==> src/rtl/par2ser_pkg.sv <==
// Shared types and helpers for the par2ser_stream serialiser.
package par2ser_pkg;

  typedef enum logic {
    MsbFirst = 1'b0,
    LsbFirst = 1'b1
  } bit_order_e;

  // Width of the bit counter for a word of data_w bits, plus an optional parity bit.
  function automatic int unsigned cnt_width(input int unsigned data_w, input bit parity_en);
    int unsigned len;
    len = parity_en ? data_w + 1 : data_w;
    return (len > 2) ? $clog2(len) : 1;
  endfunction

endpackage

==> src/rtl/par2ser_hold.sv <==
// One-word hold register with full flag; filled by load_i, emptied by drain_i.
module par2ser_hold #(
  parameter int unsigned DATA_W = 4
) (
  input  logic              clk,
  input  logic              reset,
  input  logic              load_i,
  input  logic              drain_i,
  input  logic [DATA_W-1:0] data_i,
  output logic              full_o,
  output logic [DATA_W-1:0] data_o
);

  logic [DATA_W-1:0] data_q;
  logic              full_q;

  always_ff @(posedge clk or negedge reset) begin
    if (!reset) begin
      data_q <= '0;
      full_q <= 1'b0;
    end else begin
      if (load_i) begin
        data_q <= data_i;
      end
      full_q <= load_i | (full_q & ~drain_i);
    end
  end

  assign full_o = full_q;
  assign data_o = data_q;

endmodule

==> src/rtl/par2ser_stream.sv <==
// Parallel-to-serial converter with valid/ready input and one-word buffering.
// Define PAR2SER_PARITY_EN to append an even-parity bit after each word.
module par2ser_stream
  import par2ser_pkg::*;
#(
  parameter int unsigned DATA_W    = 4,
  parameter int unsigned LSB_FIRST = 0
) (
  input  logic              clk,
  input  logic              reset,
  input  logic              par_valid_i,
  output logic              par_ready_o,
  input  logic [DATA_W-1:0] parallel_i,
  output logic              serial_o,
  output logic              valid_o,
  output logic              last_o,
  output logic              parity_o,
  output logic              empty_o
);

`ifdef PAR2SER_PARITY_EN
  localparam bit ParityEn = 1'b1;
`else
  localparam bit ParityEn = 1'b0;
`endif

  localparam int unsigned WordLen = DATA_W + (ParityEn ? 1 : 0);
  localparam int unsigned CntW    = cnt_width(DATA_W, ParityEn);
  localparam logic [CntW-1:0] CntLast = CntW'(WordLen - 1);
  localparam bit_order_e Order = (LSB_FIRST != 0) ? LsbFirst : MsbFirst;

  logic [DATA_W-1:0] shift_q, shift_next, next_word, hold_data;
  logic [CntW-1:0]   cnt_q;
  logic              busy_q;
  logic              hold_full, at_last, accept, load_direct, hold_load, hold_drain;
  logic              data_bit;

  always_comb begin
    at_last     = busy_q && (cnt_q == CntLast);
    accept      = par_valid_i && !hold_full;
    // A word arriving on the last bit goes straight into the shifter: no bubble.
    load_direct = accept && (!busy_q || at_last);
    hold_load   = accept && busy_q && !at_last;
    hold_drain  = at_last && hold_full;
    next_word   = hold_drain ? hold_data : parallel_i;
    if (Order == LsbFirst) begin
      data_bit   = shift_q[0];
      shift_next = {1'b0, shift_q[DATA_W-1:1]};
    end else begin
      data_bit   = shift_q[DATA_W-1];
      shift_next = {shift_q[DATA_W-2:0], 1'b0};
    end
  end

  par2ser_hold #(
    .DATA_W (DATA_W)
  ) u_hold (
    .clk     (clk),
    .reset   (reset),
    .load_i  (hold_load),
    .drain_i (hold_drain),
    .data_i  (parallel_i),
    .full_o  (hold_full),
    .data_o  (hold_data)
  );

  always_ff @(posedge clk or negedge reset) begin
    if (!reset) begin
      shift_q <= '0;
      cnt_q   <= '0;
      busy_q  <= 1'b0;
    end else if (load_direct || hold_drain) begin
      shift_q <= next_word;
      cnt_q   <= '0;
      busy_q  <= 1'b1;
    end else if (at_last) begin
      cnt_q  <= '0;
      busy_q <= 1'b0;
    end else if (busy_q) begin
      shift_q <= shift_next;
      cnt_q   <= cnt_q + CntW'(1);
    end
  end

`ifdef PAR2SER_PARITY_EN
  logic parity_q;
  logic on_parity;

  always_ff @(posedge clk or negedge reset) begin
    if (!reset) begin
      parity_q <= 1'b0;
    end else if (load_direct || hold_drain) begin
      parity_q <= ^next_word;
    end
  end

  assign on_parity = busy_q && (cnt_q == CntW'(DATA_W));
  assign serial_o  = busy_q && (on_parity ? parity_q : data_bit);
  assign parity_o  = on_parity;
`else
  assign serial_o = busy_q && data_bit;
  assign parity_o = 1'b0;
`endif

  assign valid_o     = busy_q;
  assign last_o      = at_last;
  assign par_ready_o = !hold_full;
  assign empty_o     = !busy_q && !hold_full;

endmodule

==> config.mk <==
export PLATFORM = ihp-sg13g2
export DESIGN_NAME = par2ser_stream
export DESIGN_NICKNAME = d
export VERILOG_FILES = /design/src/rtl/par2ser_pkg.sv /design/src/rtl/par2ser_hold.sv /design/src/rtl/par2ser_stream.sv
export SDC_FILE = /design/constraint.sdc
export NUM_CORES = 1
export LEC_CHECK = 0
export ABC_AREA = 1
export ABC_CLOCK_PERIOD_IN_PS = 850
export BUFFER_PORTS_ARGS = -buffer_cell sg13g2_buf_2
export CORE_AREA = 18 18 81 84
export DETAILED_ROUTE_END_ITERATION = 12
export DIE_AREA = 0 0 99 102
export HOLD_SLACK_MARGIN = 0.1
export SLEW_MARGIN = 25
export SYNTH_ARGS = -nofsm -noshare
export SYNTH_HDL_FRONTEND = slang
export SYNTH_SLANG_ARGS = --single-unit
==> constraint.sdc <==
create_clock -name clk -period 0.85 [get_ports clk]
set_input_delay 0.17 -clock clk [delete_from_list [all_inputs] [get_ports clk]]
set_output_delay 0.17 -clock clk [all_outputs]
set_load 0.02 [all_outputs]
# Word-level counts from Yosys, hierarchy flattened
# Cells that the tools add are included.
# Widths: inputs -> output; s select.
# word_totals
ff_bits	12
input_bits	7
out_inout_bits	6
wordCells	37
# op_classes
n_addsub	1
n_eq_ne	2
n_mux	9
bitwise	3
reduce_logical	17
# ops
op	n
$mux 4	4
$logic_and 1x1->1	8
$mux 2	3
$reduce_bool 2->1	2
$logic_not 1->1	3
$reduce_bool 3->1	1
$add 2x1->2 const B	1
$eq 2x2->1 const B	1
$logic_or 1x1->1	2
$mux 1	2
$ne 2x1->1 const B	1
$reduce_and 2->1	1
$and 1x1->1	1
$not 1->1	1
$or 1x1->1	1

# Logic depth before layout (Yosys ltp)
# Gate-level depths: netlist (run 1).
# logic_depth
depth_word	7
mapped_depth	7
ltp_nobuf	7

# By module
# Synthesis (run 1) repeated with hierarchy kept, for this count alone.
# unflattened
cells_unflattened	78
hier_area_um2	1146.7
# modules_own_cells
module	n_inst	cells_per_inst	area_per_inst_um2	seq_area_each_um2
par2ser_stream	1	57	754.8	342.9
par2ser_hold	1	21	391.9	244.9

# Worst setup path after synthesis (run 1)
# OpenSTA, ideal clock, no wires.
# synth_path
path_kind	reg2reg
startpoint	register busy_q (netlist: valid_o)
endpoint	register shift_q[2]
arrival_time_ns	0.800
setup_slack_ns	-0.072
path_stages_with_launch	7
path_buffers	0
path_cell_list	dfrbpq_1 -> nor2b_2 -> nand2_1 -> nand2_1 -> nand2_1 -> nand2_1 -> a21oi_1
# synth_between
elab_chain_len	6
word_cells_on_any_way	11
# synth_rtl
item	line_no	source
start, declared	par2ser_stream.sv:34	logic busy_q;
start signal, assigned	par2ser_stream.sv:71	busy_q <= 1'b0;
start signal, assigned	par2ser_stream.sv:75	busy_q <= 1'b1;
start signal, assigned	par2ser_stream.sv:78	busy_q <= 1'b0;
$logic_and 1x1->1 *	par2ser_stream.sv:39	at_last = busy_q && (cnt_q == CntLast);
named net last_o	par2ser_stream.sv:16	output logic last_o,
$logic_or 1x1->1	par2ser_stream.sv:42	load_direct = accept && (!busy_q || at_last);
$logic_and 1x1->1	par2ser_stream.sv:42	
$logic_or 1x1->1	par2ser_stream.sv:72	end else if (load_direct || hold_drain) begin
$ne 2x1->1 (no line) / $reduce_bool 2->1 (equally long branches)	n/a	
$reduce_and 2->1 (no line)	n/a	
end signal, assigned	par2ser_stream.sv:73	shift_q <= next_word;
end signal, assigned	par2ser_stream.sv:80	shift_q <= shift_next;
end, declared	par2ser_stream.sv:32	logic [DATA_W-1:0] shift_q, shift_next, next_word, hold_data;
# Mark *: on every way through the listed nets, which the timed path passes. The rest lies on a longest branch.
# A chain may end at the register's enable or synchronous reset.

# Final worst setup path (run 1)
# layout_path
startpoint	register u_hold.full_q (netlist: u_hold.full_o)
endpoint	register shift_q[2]
# layout_between
elab_chain_len	6
word_cells_on_any_way	10
# layout_rtl
item	line_no	source
start, declared	par2ser_hold.sv:15	logic full_q;
start signal, assigned	par2ser_hold.sv:25	full_q <= load_i | (full_q & ~drain_i);
$logic_not 1->1	par2ser_stream.sv:40	accept = par_valid_i && !hold_full;
$logic_and 1x1->1	par2ser_stream.sv:40	
$logic_and 1x1->1	par2ser_stream.sv:42	
$logic_or 1x1->1	par2ser_stream.sv:72	
$ne 2x1->1 (no line) / $reduce_bool 2->1 (equally long branches)	n/a	
$reduce_and 2->1 (no line)	n/a	
# Several ways; a longest one is shown, not always the timed one.

==> results by stage, run 1 <==
Yosys:
- The synthesized instance count is 74.
- The average footprint of a synthesized cell is approximately 15 um^2.
- By area the synthesized netlist is led by sg13g2_dfrbpq_1, sg13g2_nand2_1, sg13g2_a21oi_1, sg13g2_mux2_1, sg13g2_nand3_1.
- The share of the synthesized area in the top cell type is between 50% and 60%.
- The top cell type by total area after synthesis is sg13g2_dfrbpq_1.
- The number of nets handed over by synthesis was 81.
- After synthesis, the netlist uses 18 different library cells.
- For this run, the number of Yosys warnings is 1.
- The part of the Yosys area used for sequential elements is between 50% and 60%.
- The number of storage elements in the synthesis netlist is 12.
- The area of the mapped netlist is between 1000 and 1500 um^2.

Global route:
- The total overflow left after global routing is 0.
- The number of antenna violations at the first check in global routing is 0.
- The via count of the first global-routing pass was approximately 600.
- The global-route usage over all layers is under 10%.
- The first global-routing pass estimated 3510 um of wire.
- Entering global routing, the biggest net connects 8 pins.

Worst setup path:
- The endpoint arrival time on the critical path is 0.90 ns.
- In this run the worst setup path terminates at shift_q[2].
- The critical-path maximum fanout is 4.
- Tracing the worst setup path back leads to its startpoint at u_hold.full_o.
- The critical path depth in cells is 5.
- The worst reg-to-reg setup slack is -0.007 ns.
- By startpoint and endpoint, the worst setup path is classified as flip-flop to flip-flop.
- STA puts the critical path data required time at 0.89 ns.
- The critical path capture point type is a flip-flop.
- The combined buffer and inverter count along the critical path is 1.
- The startpoint kind of the worst setup timing path is a flip-flop.
- For this run, the slowest stage of the critical path takes 0.22 ns.
- Traced cell by cell, the critical path runs through o21ai_1 > nand3_1 > inv_2 > nand2_2 > a21oi_2.
- The critical register-to-register path startpoint is u_hold.full_o.
- The cell family contributing the most delay on the critical path is simple AND/OR/NAND/NOR gates.
- The capture instance of the worst register-to-register path is shift_q[2].
- The worst reg-to-reg path cell count is 5.
- The slowest cell on the critical path is sg13g2_dfrbpq_2.

Finish:
- From synthesis to final layout, the design area changed by 31.9%.
- The number of diodes is 0.
- The most frequent standard cell in the layout excluding fill and tap cells is sg13g2_buf_2.
- After the last flow step, the layout net total stands at approximately 120.
- The share of layout cells above drive strength 1 is about two fifths.
- In the layout the commonest cells are sg13g2_buf_2, sg13g2_nand2_1, sg13g2_buf_1, sg13g2_dfrbpq_1, sg13g2_nand2_2.
- The fill cell total of the finished layout is 267.

Clock network:
- After clock tree synthesis, the clock-pin slew on the worst setup and hold paths is 0.07 ns.
- The clock latency on the worst-skew pair is approximately 0.16 ns.
- In this run the deepest clock path goes through 2 buffers.
- The TritonCTS sink count is 12.
- In this run the number of H-tree levels came out at 1.
- The number of buffers added by the clock tree synthesis step is 3.
- TritonCTS built the clock tree.
- In this run the clock root is driven by a sg13g2_buf_2.

Routing:
- The via-per-instance ratio is 5.45.
- The number of routed nets with antenna violations is 0.
- The number of DRC violations after detailed routing is 0.
- For this run, the detailed router's first-pass iteration total came to 4.
- Dividing the detail-routed wire length by the instance count gives slightly above 20 um.
- The final layout contains routed wiring with a total length of ~2100 um.
- For this block, the via count after detailed routing is between 500 and 600.
- For this block, the initial DRC count from the detailed router was 55.

Place:
- During placement, the flow inserted port buffers numbering 11.
- Routability-driven placement finished with a final weighted congestion of 0.453.
- The worst slack after detailed placement is -0.0415 ns.
- The wire-length estimate of the detail-placed layout is around 1700 um.

STA:
- For this run, the top clock speed supported by timing is between 1000 and 1500 MHz.
- Once routing completed, OpenROAD measured the worst setup slack at -0.00729 ns.
- For the pin with the worst max-slew slack, the measured transition is approximately 0.17 ns.
- The final worst clock skew is 0.00805 ns.
- Setup repair after global routing could not meet its margin everywhere.
- The final-report max-slew violation count is 0.
- The max-fanout violation count is 0.
- The worst slew margin relative to its limit is about 93%.
- Setup violations remaining at the end of the flow were counted as 4.
- Of the available clock period, the critical path in the final layout requires 101%.
- The count of endpoints failing hold in the final timing report is 0.
- Subtracting the final worst setup slack from the clock period gives 0.857 ns.
- The setup TNS is -0.0253 ns.

Floorplan:
- During I/O placement, the number of pins put on the boundary was 13.
- For this configuration, the core starts out at a cell density of 27.8%.
- The flow inserted 0 tap cells.
- The floorplan step defined a core boundary enclosing between 4000 and 5000 um^2.
- The overall die width is 99 um.
- The die area is a little over 10000 um^2.
- The floorplan has 17 rows.
- Measured along the y axis, the die boundary spans around 100 um.

Pwr:
- The switching power total is roughly 0.0008 W.
- Combinational cells account for roughly 45% of the total power.
- Per report_power, the clock group accounts for 6.8% of the total.
- Internal power comes to ~0.0018 W.
- Of the total power, the share spent switching nets is 31.1%.
- The leakage power is 165 nW.
- The maximum ir drop on the vdd rail is 10.6 mV.
- Dividing total power by cell area gives a power density of approximately 1800 nW/um^2.
- Registers are responsible for between 40 and 50% of the overall power.

Flow run:
- The tool flagged a number of max-cap violations equal to 0.

Status:
- The run finished, with violations left.
- The final reports fail on setup timing.

Worst hold path:
- The worst hold path belongs to the class input pin to flip-flop.
- The launch point of the worst hold path is parallel_i[3].
through the flow:
| stage | hold WS (ns) | cell area (um^2) | power [W] | util (%) | cells |
|---|---|---|---|---|---|
| 2_1_floorplan | 0.266 | 1120 | 0.00186 | - | 74 |
| 3_3_place_gp | 0.276 | 1350 | 0.00221 | 33.7 | 100 |
| 3_5_place_dp | 0.287 | 1350 | 0.00224 | 33.7 | 100 |
| 4_1_cts | 0.191 | 1420 | 0.00251 | 35.3 | 104 |
| 5_1_grt | 0.181 | 1470 | 0.00279 | 36.7 | 106 |
| 6_report | 0.196 | 1470 | 0.00261 | 36.7 | 106 |
worst reg2reg max path, delay by kind of cell, from the launching register on:
kind	cells	stage delay (ns)
AO/OA/AOI/OAI	2	0.18
buffers and inverters	1	0.09
AND/OR/NAND/NOR	2	0.24
flip-flops	1	0.22
synthesized netlist by cell type (all sizes together):
master  number
nor3         1
nor2         4
tielo        1
a21oi        6
buf          1
nand2       21
dfrbpq      12
mux2         3
o21ai        3
nor2b        4
a22oi        1
nand2b       2
inv          9
nand3        6
cells by family (layout without fill, tap and decap cells):
| family | after synthesis | in the layout | synth area share, % |
|---|---|---|---|
| simple gates | 38 | 38 | 27.8 |
| flops | 12 | 12 | 52.7 |
| buf+inv | 10 | 42 | 5.69 |
| mux | 3 | 3 | 4.88 |
| compound gates | 10 | 10 | 8.29 |
| other cells | 1 | 1 | 0.650 |
state kept, by name, indices dropped and copies added (netlist names):
signal and flops:
u_hold.data_o 4, shift_q 4, valid_o 1, cnt_q 2, u_hold.full_o 1
power groups by stage:
stage	Clock, W	Combinational (W)	Sequential, W
finish	0.000178	0.00116	0.00127
global route	0.000211	0.00130	0.00128
CTS	0.000186	0.00106	0.00126
detailed placement	0	0.000965	0.00127
global placement	0	0.000946	0.00127
floorplan	0	0.000590	0.00127
what timing repair did:
action | CTS | global route
endpoints found under the setup margin | 4 | 11
pin swaps | 2 | 5
setup buffers | 2 | 2
hold buffers | 0 | 0
resized for setup | 7 | 11
how the worst min path moves through the flow:
stage / end / slack (ns) / cells after the start
floorplan: cnt_q[0] / 0.27 / 0
global placement: u_hold.data_o[0] / 0.28 / 2
detailed placement: u_hold.data_o[0] / 0.29 / 2
CTS: u_hold.data_o[3] / 0.19 / 2
global route: u_hold.data_o[2] / 0.18 / 2
finish: u_hold.data_o[3] / 0.20 / 2
routing by layer:
layer	track usage, %	part of all wire (%)	wire (um)
Metal2	8.04	55	1180
Metal5	0	0	0
Metal3	4.91	43	928
Metal4	0	1.7	37
area by class of cell:
cell class                      count  area (um^2)  area share [%]
Sequential cell                    12          595            40.4
Multi-Input combinational cell     51          499            33.9
Timing Repair Buffer               30          283            19.2
Inverter                            9         59.9            4.07
Clock buffer                        3         27.2            1.85
Tie cell                            1         7.26           0.493
Power figures use the tool's default switching activity.
==> run 2: changes to the inputs <==
--- a/config.mk
+++ b/config.mk
@@ -12,7 +12,7 @@
 export DETAILED_ROUTE_END_ITERATION = 12
 export DIE_AREA = 0 0 99 102
 export HOLD_SLACK_MARGIN = 0.1
-export SLEW_MARGIN = 25
+export SLEW_MARGIN = 5
 export SYNTH_ARGS = -nofsm -noshare
 export SYNTH_HDL_FRONTEND = slang
 export SYNTH_SLANG_ARGS = --single-unit
==> constraint.sdc (replaced) <==
create_clock -name clk -period 0.85 [get_ports clk]
set_input_delay 0.17 -clock clk [delete_from_list [all_inputs] [get_ports clk]]
set_output_delay 0.17 -clock clk [all_outputs]
set_load 0.005 [all_outputs]
==> run 2 against run 1 <==
Against the previous run: largest power group is now combinational logic; core utilization rose by 1.8 points; clock skew fell by 0.0036 ns; non-clock buffer count rose by 6; the flow still finishes with violations (setup timing); maximum frequency shrank 4.5%; power is 4.7% higher; via count is 2.6% higher; sequential power hardly changed; flip-flop and latch count stayed put; die area is the same.
==> results by stage, run 2 (synthesis results as in run 1) <==
Finish:
- The total number of nets in the final design is 121 (+5.2%).
- The fill cell total of the finished layout is 260 (-2.6%).
- The sequential cell area was 595 um^2 (unchanged).
- The combined area of the multi-input logic cells is 503 um^2 (+0.73%).
- Relative to the synthesized area, the layout overhead comes to 38.4%.
- The share of layout cells above drive strength 1 is 41.6% (+2.9 points).
- The number of diodes came to 0 (unchanged).
- The utilization of the core after routing is 38.5% (+1.8 points).
- In the layout the commonest cells are sg13g2_buf_2, sg13g2_buf_1, sg13g2_nand2_1, sg13g2_nand2_2, sg13g2_dfrbpq_1.
- The most frequent standard cell in the layout excluding fill and tap cells is sg13g2_buf_2.

STA:
- The max-fanout violation count came to 0 (unchanged).
- The final-report max-slew violation count was 0 (unchanged).
- The setup TNS is -0.249 ns (-0.224 ns).
- The worst slew margin relative to its limit came to 95.1% (+2.1 points).
- Setup repair after global routing could not meet its margin everywhere.
- The final worst clock skew was 0.00444 ns (-0.00360 ns).
- The fmax was 1110 MHz (-4.5%).
- The count of endpoints failing hold in the final timing report is 0 (unchanged).
- The final clock period utilization by the worst path was 106% (+4.8 points).
- The final number of setup-violating endpoints was 10 (+6).
- The transition time at the pin with the least slew margin is 0.122 ns (-0.0514 ns).
- The final critical path time including I/O delays and setup is 0.898 ns (+0.0408 ns).
- The final critical-path setup slack is -0.0481 ns (-0.0408 ns).
- The tightest hold margin came to 0.190 ns (-0.00537 ns).

Worst hold path:
- The endpoint with the worst hold slack is u_hold.data_o[3].
- The worst hold path begins at parallel_i[3].
- The path class of the tightest hold or removal check is input pin to flip-flop.
- The cell depth of the worst hold path is 2 (unchanged).

Routing:
- The final wirelength was 2250 um (+5.0%).
- Signal routing reaches up to Metal4.
- The detailed-router iteration count before antenna repair is 4 (unchanged).
- The Metal3 wirelength from detailed routing is 953 um (+2.7%).
- The per-cell routed wire length is 19.9 um (-1.5%).
- The wire length on Metal4 came to 64 um (+73%).
- The sum of routed wire segments on Metal2 is 1230 um (+4.8%).
- The number of routed nets with antenna violations came to 0 (unchanged).
- The via-per-instance ratio came to 5.25 (-3.8%).
- The number of violations reported at the end of detailed-routing iteration 0 is 40 (-27%).
- The number of DRC violations after detailed routing was 0 (unchanged).
- The via count of the routed design is 593 (+2.6%).

Worst setup path:
- The startpoint-to-endpoint class of the critical path is flip-flop to output pin.
- STA classifies the critical path startpoint as a flip-flop.
- The critical register-to-register path startpoint is cnt_q[0].
- The worst reg-to-reg path cell count is 7 (+2).
- The critical-path maximum fanout is 2 (-2).
- The worst reg-to-reg setup slack is -0.05 ns (-0.04 ns).
- The critical path data required time is 0.68 ns (-0.21 ns).
- STA classifies the critical path endpoint as an output pin.
- The endpoint arrival time on the critical path came to 0.73 ns (-0.17 ns).
- The endpoint identified for the worst register-to-register timing path is u_hold.data_o[2].

Clock network:
- The number of levels the H-tree was split into is 1 (unchanged).
- The clock transition time at the flip-flop clock pins of the worst setup and hold paths is 0.07 ns (about the same).
- The largest buffer count on any clock path is 2 (unchanged).
- The clock latency on the worst-skew pair is 0.17 ns (about the same).
- The hold buffer count at CTS came to 0 (unchanged).
- TritonCTS built the clock tree.
- The number of buffers added by the clock tree synthesis step was 3 (unchanged).
- The cell at the root of the clock tree is sg13g2_buf_2.
- The TritonCTS sink count came to 12 (unchanged).

Global route:
- The number of antenna violations at the first check in global routing is 0 (unchanged).
- The maximum number of pins on one net before global-route repair is 9 (+1).
- The global-route wire length before repair was 3660 um (+4.1%).
- The global-route usage over all layers came to 3.26% (+0.10 points).
- The aggregate global routing overflow is 0 (unchanged).
- The via count of the first global-routing pass is 619 (+2.7%).

Floorplan:
- The die area is 10100 um^2 (unchanged).
- The core box area is 4010 um^2 (unchanged).
- The initial cell density of the core is 27.8% (unchanged).
- The number of rows in the core area is 17 (unchanged).
- The top-level port count is 13 (unchanged).
- The well tap count is 0 (unchanged).
- The die height was 102 um (unchanged).
- The overall die width is 99 um (unchanged).

Place:
- The placer congestion estimate is 0.452 (-0.22%).
- The HPWL after detailed placement came to 1660 um (-0.65%).
- The worst slack after detailed placement was -0.0916 ns (-0.0501 ns).
- The count of port buffers added during placement is 11 (unchanged).

Status:
- The checks that failed: setup timing.
- The run finished, with violations left.

Pwr:
- The total power divided by cell area was 1770 nW/um^2 (-0.21%).
- The leakage power was 163 nW (-1.3%).
- The maximum ir drop on the vdd rail is 7.44 mV (-30%).

Flow run:
- The max-capacitance violation count is 0 (unchanged).
## run 2: cell count changes in the layout (fill, tap and decap cells not counted), moves of 2 or more
cell            previous run  this run
sg13g2_buf_2              17        22
sg13g2_inv_2               3         1
sg13g2_nand2_1            14        12
sg13g2_nand2_2             7         9
## run 2: how the worst max path moves through the flow
stage                              from          to  slack [ns]  cells past startpoint
after floorplan           u_hold.full_o  shift_q[2]      -0.001                      5
after global placement      par_valid_i  shift_q[1]       -0.06                      7
after detailed placement    par_valid_i  shift_q[1]       -0.09                      8
after CTS                      cnt_q[0]      last_o       -0.07                      5
after global routing           cnt_q[0]      last_o       -0.11                      5
final                          cnt_q[0]      last_o       -0.05                      5
## run 2: what timing repair did
item,CTS,global route
resized for setup,11,15
endpoints found under the setup margin,8,13
pin swaps,6,2
setup buffers,7,2
## run 2: power by group
part / internal (W) / switching, W / total (W)
registers: 0.00116 / 0.0000972 / 0.00126
logic: 0.000669 / 0.000598 / 0.00127
clock network: 0.0000838 / 0.000119 / 0.000203
total: 0.00192 / 0.000814 / 0.00273
## run 2: area by class of cell
class,instances,area share [%]
timing repair buffer,36,22.2
inverter,9,4.00
clock buffer,4,2.23
multi-input combinational,51,32.6
sequential,12,38.5
tie,1,0.470
## run 2: worst max-delay path, cell delays in order (launching register included)
cell	delay, ns
sg13g2_dfrbpq_2	0.21
sg13g2_nand2_2	0.07
sg13g2_nor2b_2	0.06
sg13g2_buf_1	0.08
sg13g2_buf_2	0.08
sg13g2_buf_2	0.07
## run 2: metal layers
metal | GRT usage, % | vias up
Metal5 | 0 | -
Metal4 | 0 | 0
Metal3 | 5.13 | 9
Metal2 | 8.23 | 262
Metal1 | - | 322
## run 2: metrics by stage
| stage | power (W) | std cells | area, um^2 |
|---|---|---|---|
| after detailed placement | 0.00219 | 100 | 1350 |
| after floorplan | 0.00180 | 74 | 1120 |
| final | 0.00273 | 113 | 1540 |
| after global placement | 0.00217 | 100 | 1350 |
| after global routing | 0.00292 | 113 | 1540 |
| after CTS | 0.00253 | 111 | 1470 |
